## src/rtl/mem_port_arbiter.sv

```systemverilog
`default_nettype none
// ============================================================================
// Module  : mem_port_arbiter
// Brief   : Shares one memory port between instruction fetch and data access,
//           data first, with a burst cap so fetch cannot starve.
// Revision: 1.0 - initial release
// ============================================================================
module mem_port_arbiter #(
  parameter int DATA_WIDTH     = 32,
  parameter int ADDR_WIDTH     = 32,
  parameter int PC_WIDTH       = 32,
  parameter int MEM_LATENCY    = 2,
  parameter int DATA_BURST_MAX = 4
) (
  input  logic                  i_Clock,
  input  logic                  i_Reset,
  input  logic                  i_InstReq,
  input  logic [PC_WIDTH-1:0]   i_InstAddr,
  output logic                  o_InstAck,
  output logic [31:0]           o_InstData,
  input  logic                  i_DataReq,
  input  logic                  i_DataWrEnable,
  input  logic [ADDR_WIDTH-1:0] i_DataAddr,
  input  logic [DATA_WIDTH-1:0] i_DataWrData,
  output logic                  o_DataAck,
  output logic [DATA_WIDTH-1:0] o_DataRdData,
  output logic [ADDR_WIDTH-1:0] o_MemAddr,
  output logic                  o_MemWrEnable,
  output logic [DATA_WIDTH-1:0] o_MemWrData,
  input  logic [DATA_WIDTH-1:0] i_MemRdData,
  output logic                  o_Busy
);

  localparam logic [3:0] LAT_LOAD  = 4'(MEM_LATENCY - 1);
  localparam logic [3:0] BURST_MAX = 4'(DATA_BURST_MAX);

  typedef enum logic [1:0] {
    ST_IDLE   = 2'd0,
    ST_ACCESS = 2'd1,
    ST_ACK    = 2'd2
  } state_t;

  state_t                  state_q,      state_d;
  logic                    owner_data_q, owner_data_d;
  logic [ADDR_WIDTH-1:0]   addr_q,       addr_d;
  logic                    we_q,         we_d;
  logic [DATA_WIDTH-1:0]   wdata_q,      wdata_d;
  logic [3:0]              lat_q,        lat_d;
  logic [3:0]              burst_q,      burst_d;
  logic [31:0]             inst_data_q,  inst_data_d;
  logic [DATA_WIDTH-1:0]   data_rd_q,    data_rd_d;
  logic                    inst_wins;

  always_ff @(posedge i_Clock or negedge i_Reset) begin
    if (!i_Reset) begin
      state_q      <= ST_IDLE;
      owner_data_q <= 1'b0;
      addr_q       <= '0;
      we_q         <= 1'b0;
      wdata_q      <= '0;
      lat_q        <= '0;
      burst_q      <= '0;
      inst_data_q  <= '0;
      data_rd_q    <= '0;
    end else begin
      state_q      <= state_d;
      owner_data_q <= owner_data_d;
      addr_q       <= addr_d;
      we_q         <= we_d;
      wdata_q      <= wdata_d;
      lat_q        <= lat_d;
      burst_q      <= burst_d;
      inst_data_q  <= inst_data_d;
      data_rd_q    <= data_rd_d;
    end
  end

  always_comb begin
    state_d      = state_q;
    owner_data_d = owner_data_q;
    addr_d       = addr_q;
    we_d         = we_q;
    wdata_d      = wdata_q;
    lat_d        = lat_q;
    burst_d      = burst_q;
    inst_data_d  = inst_data_q;
    data_rd_d    = data_rd_q;
    // Fetch only loses a tie while the data streak is below the cap.
    inst_wins    = i_InstReq && (!i_DataReq || (burst_q == BURST_MAX));

    unique case (state_q)
      ST_IDLE: begin
        if (i_InstReq || i_DataReq) begin
          state_d = ST_ACCESS;
          if (inst_wins) begin
            owner_data_d = 1'b0;
            addr_d       = ADDR_WIDTH'(i_InstAddr);
            we_d         = 1'b0;
            wdata_d      = '0;
            lat_d        = LAT_LOAD;
            burst_d      = '0;
          end else begin
            owner_data_d = 1'b1;
            addr_d       = i_DataAddr;
            we_d         = i_DataWrEnable;
            wdata_d      = i_DataWrData;
            lat_d        = i_DataWrEnable ? 4'd0 : LAT_LOAD;
            if (!i_InstReq) begin
              burst_d = '0;
            end else if (burst_q != BURST_MAX) begin
              burst_d = burst_q + 4'd1;
            end
          end
        end
      end
      ST_ACCESS: begin
        if (lat_q == 4'd0) begin
          state_d = ST_ACK;
          if (!we_q) begin
            if (owner_data_q) begin
              data_rd_d = i_MemRdData;
            end else begin
              inst_data_d = i_MemRdData[31:0];
            end
          end
        end else begin
          lat_d = lat_q - 4'd1;
        end
      end
      ST_ACK: begin
        state_d = ST_IDLE;
      end
      default: begin
        state_d = ST_IDLE;
      end
    endcase
  end

  // Bus outputs decode from state only, so reset clears them without a clock.
  assign o_Busy        = (state_q != ST_IDLE);
  assign o_MemAddr     = (state_q == ST_ACCESS) ? addr_q : '0;
  assign o_MemWrEnable = (state_q == ST_ACCESS) && we_q;
  assign o_MemWrData   = o_MemWrEnable ? wdata_q : '0;
  assign o_InstAck     = (state_q == ST_ACK) && !owner_data_q;
  assign o_DataAck     = (state_q == ST_ACK) && owner_data_q;
  assign o_InstData    = inst_data_q;
  assign o_DataRdData  = data_rd_q;

endmodule
`default_nettype wire
```

## config.mk

```make
export PLATFORM = ihp-sg13g2
export DESIGN_NAME = mem_port_arbiter
export DESIGN_NICKNAME = d
export VERILOG_FILES = /design/src/rtl/mem_port_arbiter.sv
export SDC_FILE = /design/constraint.sdc
export NUM_CORES = 1
export LEC_CHECK = 0
export BUFFER_PORTS_ARGS = -buffer_cell sg13g2_buf_4
export CAP_MARGIN = 15
export CORE_UTILIZATION = 51
export CTS_BUF_LIST = sg13g2_buf_8 sg13g2_buf_16
export CTS_CLUSTER_DIAMETER = 50
export DETAILED_ROUTE_END_ITERATION = 8
export PLACE_DENSITY = 0.83
export SLEW_MARGIN = 40
export SYNTH_ARGS = -nofsm -noshare
export SYNTH_HDL_FRONTEND = slang
export SYNTH_SLANG_ARGS = --single-unit
```

## constraint.sdc

```tcl
create_clock -name i_Clock -period 1.6 [get_ports i_Clock]
set_clock_uncertainty 0.2 [all_clocks]
set_input_delay 0 -clock i_Clock [delete_from_list [all_inputs] [get_ports i_Clock]]
set_output_delay 0 -clock i_Clock [all_outputs]
set_load 0.005 [all_outputs]
```

== After elaboration in Yosys (flattened, before gate mapping) ==
Index checks and enable logic that the tools add are counted.

* Add/subtract/negate cells: 2
* Equal/unequal tests: 8
* Mux-type cells: 17
* Bitwise gates (word level): 2
* Reductions and logical operators: 18

{| class="wikitable"
|+ Operators with widths
! operator !! count
|-
| 2-to-1 mux 32 bit || 4
|-
| 2-to-1 mux 4 bit || 5
|-
| one-hot mux 4 bit (2 select lines) || 1
|-
| AND reduction 4 bit || 2
|-
| != test 2 bit, second input constant || 3
|-
| AND reduction 3 bit || 2
|-
| adder 4 x 1 -> 4 bit, second input constant || 1
|-
| equality test 4 x 3 -> 1 bit, second input constant || 1
|-
| logical AND 1 bit || 4
|-
| logical NOT 4 bit || 1
|-
| 2-to-1 mux 1 bit || 4
|-
| 2-to-1 mux 2 bit || 2
|-
| != test 4 x 3 -> 1 bit, second input constant || 1
|-
| one-hot mux 2 bit (2 select lines) || 1
|-
| AND reduction 2 bit || 2
|-
| nonzero test 2 bit || 2
|-
| subtractor 4 x 1 -> 4 bit, second input constant || 1
|-
| != test 3 x 1 -> 1 bit, second input constant || 1
|-
| equality test 2 x 1 -> 1 bit, second input constant || 1
|-
| equality test 2 bit, second input constant || 1
|-
| logical NOT 1 bit || 2
|-
| logical NOT 2 bit || 1
|-
| logical OR 1 bit || 2
|-
| NOT 1 bit || 2
|}

* Register bits after elaboration: 140
* Input bits: 133
* Output and inout bits: 132
* Word-level logic and storage cells: 56

== Longest topological paths before layout ==
* Depth after elaboration: 6
* Depth in mapped cells: 7

== Worst setup path before layout ==
Ideal clock, no wire load.

* Path kind: flip-flop to flip-flop
* Start: register lat_q[0]
* End: register data_rd_q[10], in the netlist o_DataRdData[10]
* Setup time: 0.118 ns
* Arrival: 0.948 ns
* Data required time: 1.282 ns
* Setup slack: 0.334 ns
* Stages on the path, launching flop included: 8
* Clock period less this slack: 1.266 ns
* Cell sequence: dfrbpq_1 > or4_1 > buf_4 > nor2_2 > nand3b_1 > buf_4 > buf_16 > mux2_1

* Word-level cells in the longest chain between the ends: 2

{| class="wikitable"
|+ Ends and longest elaborated chain
! what !! line !! RTL
|-
| start: declaration || 48 || <nowiki>logic [3:0] lat_q, lat_d;</nowiki>
|-
| start signal: assignment || 71 || <nowiki>lat_q <= lat_d;</nowiki>
|-
| logical NOT 4 bit || 117 || <nowiki>if (lat_q == 4'd0) begin</nowiki>
|-
| AND reduction 4 bit (no source line) || - ||
|-
| end signal: assignment || 74 || <nowiki>data_rd_q <= data_rd_d;</nowiki>
|-
| end: declaration || 51 || <nowiki>logic [DATA_WIDTH-1:0] data_rd_q, data_rd_d;</nowiki>
|}

No other way between the ends.
A chain may end at the register's enable or synchronous reset.

== Final worst setup path ==
* Start: register lat_q[0]
* End: register inst_data_q[30], in the netlist o_InstData[30]

* Word-level cells in the longest chain between the ends: 2

{| class="wikitable"
|+ Ends and longest elaborated chain
! what !! line !! RTL
|-
| logical NOT 4 bit || 117 ||
|-
| AND reduction 4 bit (no source line) || - ||
|-
| end signal: assignment || 73 || <nowiki>inst_data_q <= inst_data_d;</nowiki>
|-
| end: declaration || 50 || <nowiki>logic [31:0] inst_data_q, inst_data_d;</nowiki>
|}

No other way between the ends.

==> results.sh <==
export IMPL_setup_violations_final=18
export IMPL_slew_violations=0
export IMPL_ys_seq_area_share_pct=57.5
export IMPL_grt_max_degree=17
export IMPL_relSlewSlack_pct=89.6
export IMPL_multiInputGateArea_sq_um=4220
export IMPL_wire_per_inst_microns=35.2
export IMPL_finalSetupTns_ns=-0.154
export IMPL_drive_gt1_share_pct=29.3
export IMPL_antenna_found_initial=0
export IMPL_clkPwrFrac_pct=24.3
export IMPL_grt_usage_pct=15.0
export IMPL_setup_slack_ns=-0.0306
export IMPL_drt_pass1_iterations=5
export IMPL_worst_setup_path_type="flip-flop to flip-flop"
export IMPL_arrival_ns=1.67
export IMPL_cts_tree="built"
export IMPL_min_period_ns=1.63
export IMPL_p_comb_share_pct=32.3
export IMPL_holdPathEnd="addr_q[11]"
export IMPL_crit_start="lat_q[0]"
export IMPL_finalHoldViolations=0
export IMPL_coreArea_sq_um=23100
export IMPL_gp_congestion=0.576
export IMPL_post_route_drc_count=0
export IMPL_irDropWorstVdd_v=0.0170
export IMPL_r2r_cells=6
export IMPL_timing_rr_start="lat_q[0]"
export IMPL_violations="max-fanout violations, negative setup slack"
export IMPL_die_h_microns=188
export IMPL_yosys_top_cells_area="dfrbpq_1 57%, mux2_1 9.7%, o21ai_1 5.4%, and2_1 4.9%, nand2_1 4.4%"
export IMPL_cts_buffers=49
export IMPL_drv_fanout=1
export IMPL_fillerInstances=553
export IMPL_leakage_nw=443
export IMPL_period_share_pct=102
export IMPL_whs_path_depth=4
export IMPL_worst_r2r_endpoint="o_InstData[30]"
export IMPL_clock_latency_ns=0.36
export IMPL_synth_top_area_share_pct=57.5
export IMPL_worstPathRequired_ns=1.64
export IMPL_pre_cts_slack_ns=0.0681
export IMPL_synthesis_instances=639
export IMPL_numClockSinks=140
export IMPL_clk_pin_slew_ns=0.03
export IMPL_avgSynthCellArea_sq_um=18.7
export IMPL_worst_slew_pin_slew_ns=0.261
export IMPL_htreeDepth=5
export IMPL_grt_first_pass_wirelength_microns=59700
export IMPL_cap_viol_max_count=0
export IMPL_worstHoldStart="i_DataAddr[11]"
export IMPL_drt_initial_drc_count=741
export IMPL_die_area_sq_um=35300
export IMPL_overflow=0
export IMPL_port_buffers=264
export IMPL_crit_fanout=8
export IMPL_via_per_inst=6.26
export IMPL_pin_count=265
export IMPL_nets=1325
export IMPL_rrSetupSlack_ns=-0.03
export IMPL_die_x_microns=188
export IMPL_cts_root_buf="buf_8"
export IMPL_power_switching_share_pct=26.7
export IMPL_rows=40
export IMPL_startpoint_type="flip-flop"
export IMPL_post_synth_top_area_cell="dfrbpq_1"
export IMPL_p_total_mw=18.0
export IMPL_synth_warning_count=1
export IMPL_dr_total_vias=7529
export IMPL_antenna_cells=0
export IMPL_start_util_pct=51.7
export IMPL_syn_num_nets=772
export IMPL_p_sw_mw=4.80
export IMPL_hold_path_class="primary input to flip-flop"
export IMPL_finalWirelength_microns=42300
export IMPL_status="complete, but fails checks"
export IMPL_syn_area_sq_um=11900
export IMPL_grt_pass1_vias=7342
export IMPL_p_int_mw=13.2
export IMPL_cts_buffer_depth=3
export IMPL_max_freq_ghz=0.613
export IMPL_end_kind="flip-flop"
export IMPL_hpwl_microns=23400
export IMPL_seqCellArea_sq_um=6860
export IMPL_drt_antenna_violating_nets=0
export IMPL_synth_cell_types=27
export IMPL_power_density_nw_per_um2=874
export IMPL_syn_to_final_growth_pct=72.3
export IMPL_ys_ff_latch=140
export IMPL_nWellTaps=0
export IMPL_seqPwrFrac_pct=43.3
-- synthesized netlist by cell type, drive strengths merged --
cell type  instances
a221oi             1
nor3               3
nand4              1
and2              65
a21oi             38
nand3              8
buf               51
nor4               2
mux2              64
nor2              40
nand2b             2
a21o               3
inv               38
dfrbpq           140
or4                1
a22oi             32
nand3b             3
nand2             73
or2                1
o21ai             71
nor2b              2
-- registers in the layout, indices dropped and copies added, names as in the netlist --
signal        flops
o_InstData       32
o_DataRdData     32
addr_q           32
state_q           2
we_q              1
wdata_q          32
lat_q             4
burst_q           4
owner_data_q      1
-- final cells by class --
| cell class | instances | share of cell area (%) |
|---|---|---|
| Inverter | 38 | 1.01 |
| Clock buffer | 49 | 7.31 |
| Multi-Input combinational cell | 410 | 20.5 |
| Clock inverter | 12 | 0.318 |
| Timing Repair Buffer | 553 | 37.4 |
| Sequential cell | 140 | 33.4 |
-- cell usage in the layout, fill, tap and decap left out, types with 2 or more instances in the layout --
| cell type | Yosys | final |
|---|---|---|
| a21o_1 | 3 | 3 |
| and2_1 | 65 | 64 |
| nor3_1 | 3 | 3 |
| buf_2 | 14 | 22 |
| nor2_2 | 2 | 6 |
| nor4_1 | 2 | 2 |
| buf_8 | 0 | 35 |
| nor2_1 | 38 | 34 |
| buf_4 | 6 | 268 |
| dfrbpq_1 | 140 | 139 |
| inv_1 | 37 | 49 |
| o21ai_1 | 71 | 71 |
| dlygate4sd3_1 | 0 | 184 |
| a22oi_1 | 32 | 32 |
| mux2_1 | 64 | 64 |
| buf_1 | 25 | 77 |
| a21oi_1 | 38 | 38 |
| nand3_1 | 8 | 8 |
| buf_16 | 6 | 16 |
| nand2_1 | 73 | 73 |
| nand3b_1 | 3 | 3 |
-- power groups by stage --
stage                     clock (mW)  sequential (mW)  combinational, mW
after floorplan                    0             7.48               2.42
after global placement             0             7.62               4.82
after detailed placement           0             7.67               5.03
after CTS                       4.29             7.68               5.40
after global routing            4.54             7.88               6.22
final                           4.38             7.79               5.81
-- worst max path at each step --
| stage | slack, ns | end | depth (start not counted) |
|---|---|---|---|
| after floorplan | 0.33 | o_DataRdData[10] | 7 |
| after global placement | 0.16 | o_DataRdData[27] | 6 |
| after detailed placement | 0.07 | wdata_q[24] | 6 |
| after CTS | 0.01 | o_MemAddr[16] | 6 |
| after global routing | -0.1 | o_InstData[20] | 7 |
| final | -0.03 | o_InstData[30] | 6 |
-- per-layer routing --
metal   up-vias  wire length (microns)  track usage (%)  share of wire (%)
Metal1     3386                      -                -                  -
Metal4        4                   3310             1.33                7.8
Metal2     3677                  23000             42.2                 54
Metal5        -                     19                0              0.045
Metal3      462                  16000             19.4                 38
-- repair_timing --
item | 4_1_cts | 5_1_grt
resized for setup | 2 | 18
hold buffers | 175 | 9
pin swaps | 0 | 2
setup endpoints to repair | 37 | 120
setup buffers | 2 | 1
hold endpoints to repair | 191 | 10
-- stage by stage --
| step | cell area (sq um) | utilization (%) | instances | hold WS, ns |
|---|---|---|---|---|
| after floorplan | 11900 | - | 639 | -0.103 |
| after global placement | 15900 | 69.0 | 954 | -0.0285 |
| after detailed placement | 15900 | 69.0 | 954 | -0.0245 |
| after CTS | 20400 | 88.2 | 1192 | 0.000427 |
| after global routing | 20600 | 89.1 | 1202 | -0.0109 |
| final | 20600 | 89.1 | 1202 | 0.0221 |
-- cell families after synthesis --
| family | after synthesis | synth area share, % |
|---|---|---|
| flip-flops | 140 | 57.5 |
| multiplexers | 64 | 9.73 |
| AND/OR/NAND/NOR | 201 | 13.8 |
| AO/OA/AOI/OAI | 145 | 11.6 |
| buffers and inverters | 89 | 7.34 |
-- worst max-delay path, cell delays in order, from the launching register on --
cell	delay (ns)
dfrbpq_1	0.21
or4_1	0.30
nor2_2	0.13
nand3b_1	0.17
buf_4	0.14
buf_2	0.16
mux2_1	0.18
No activity file was read; power rests on OpenSTA's default activity.
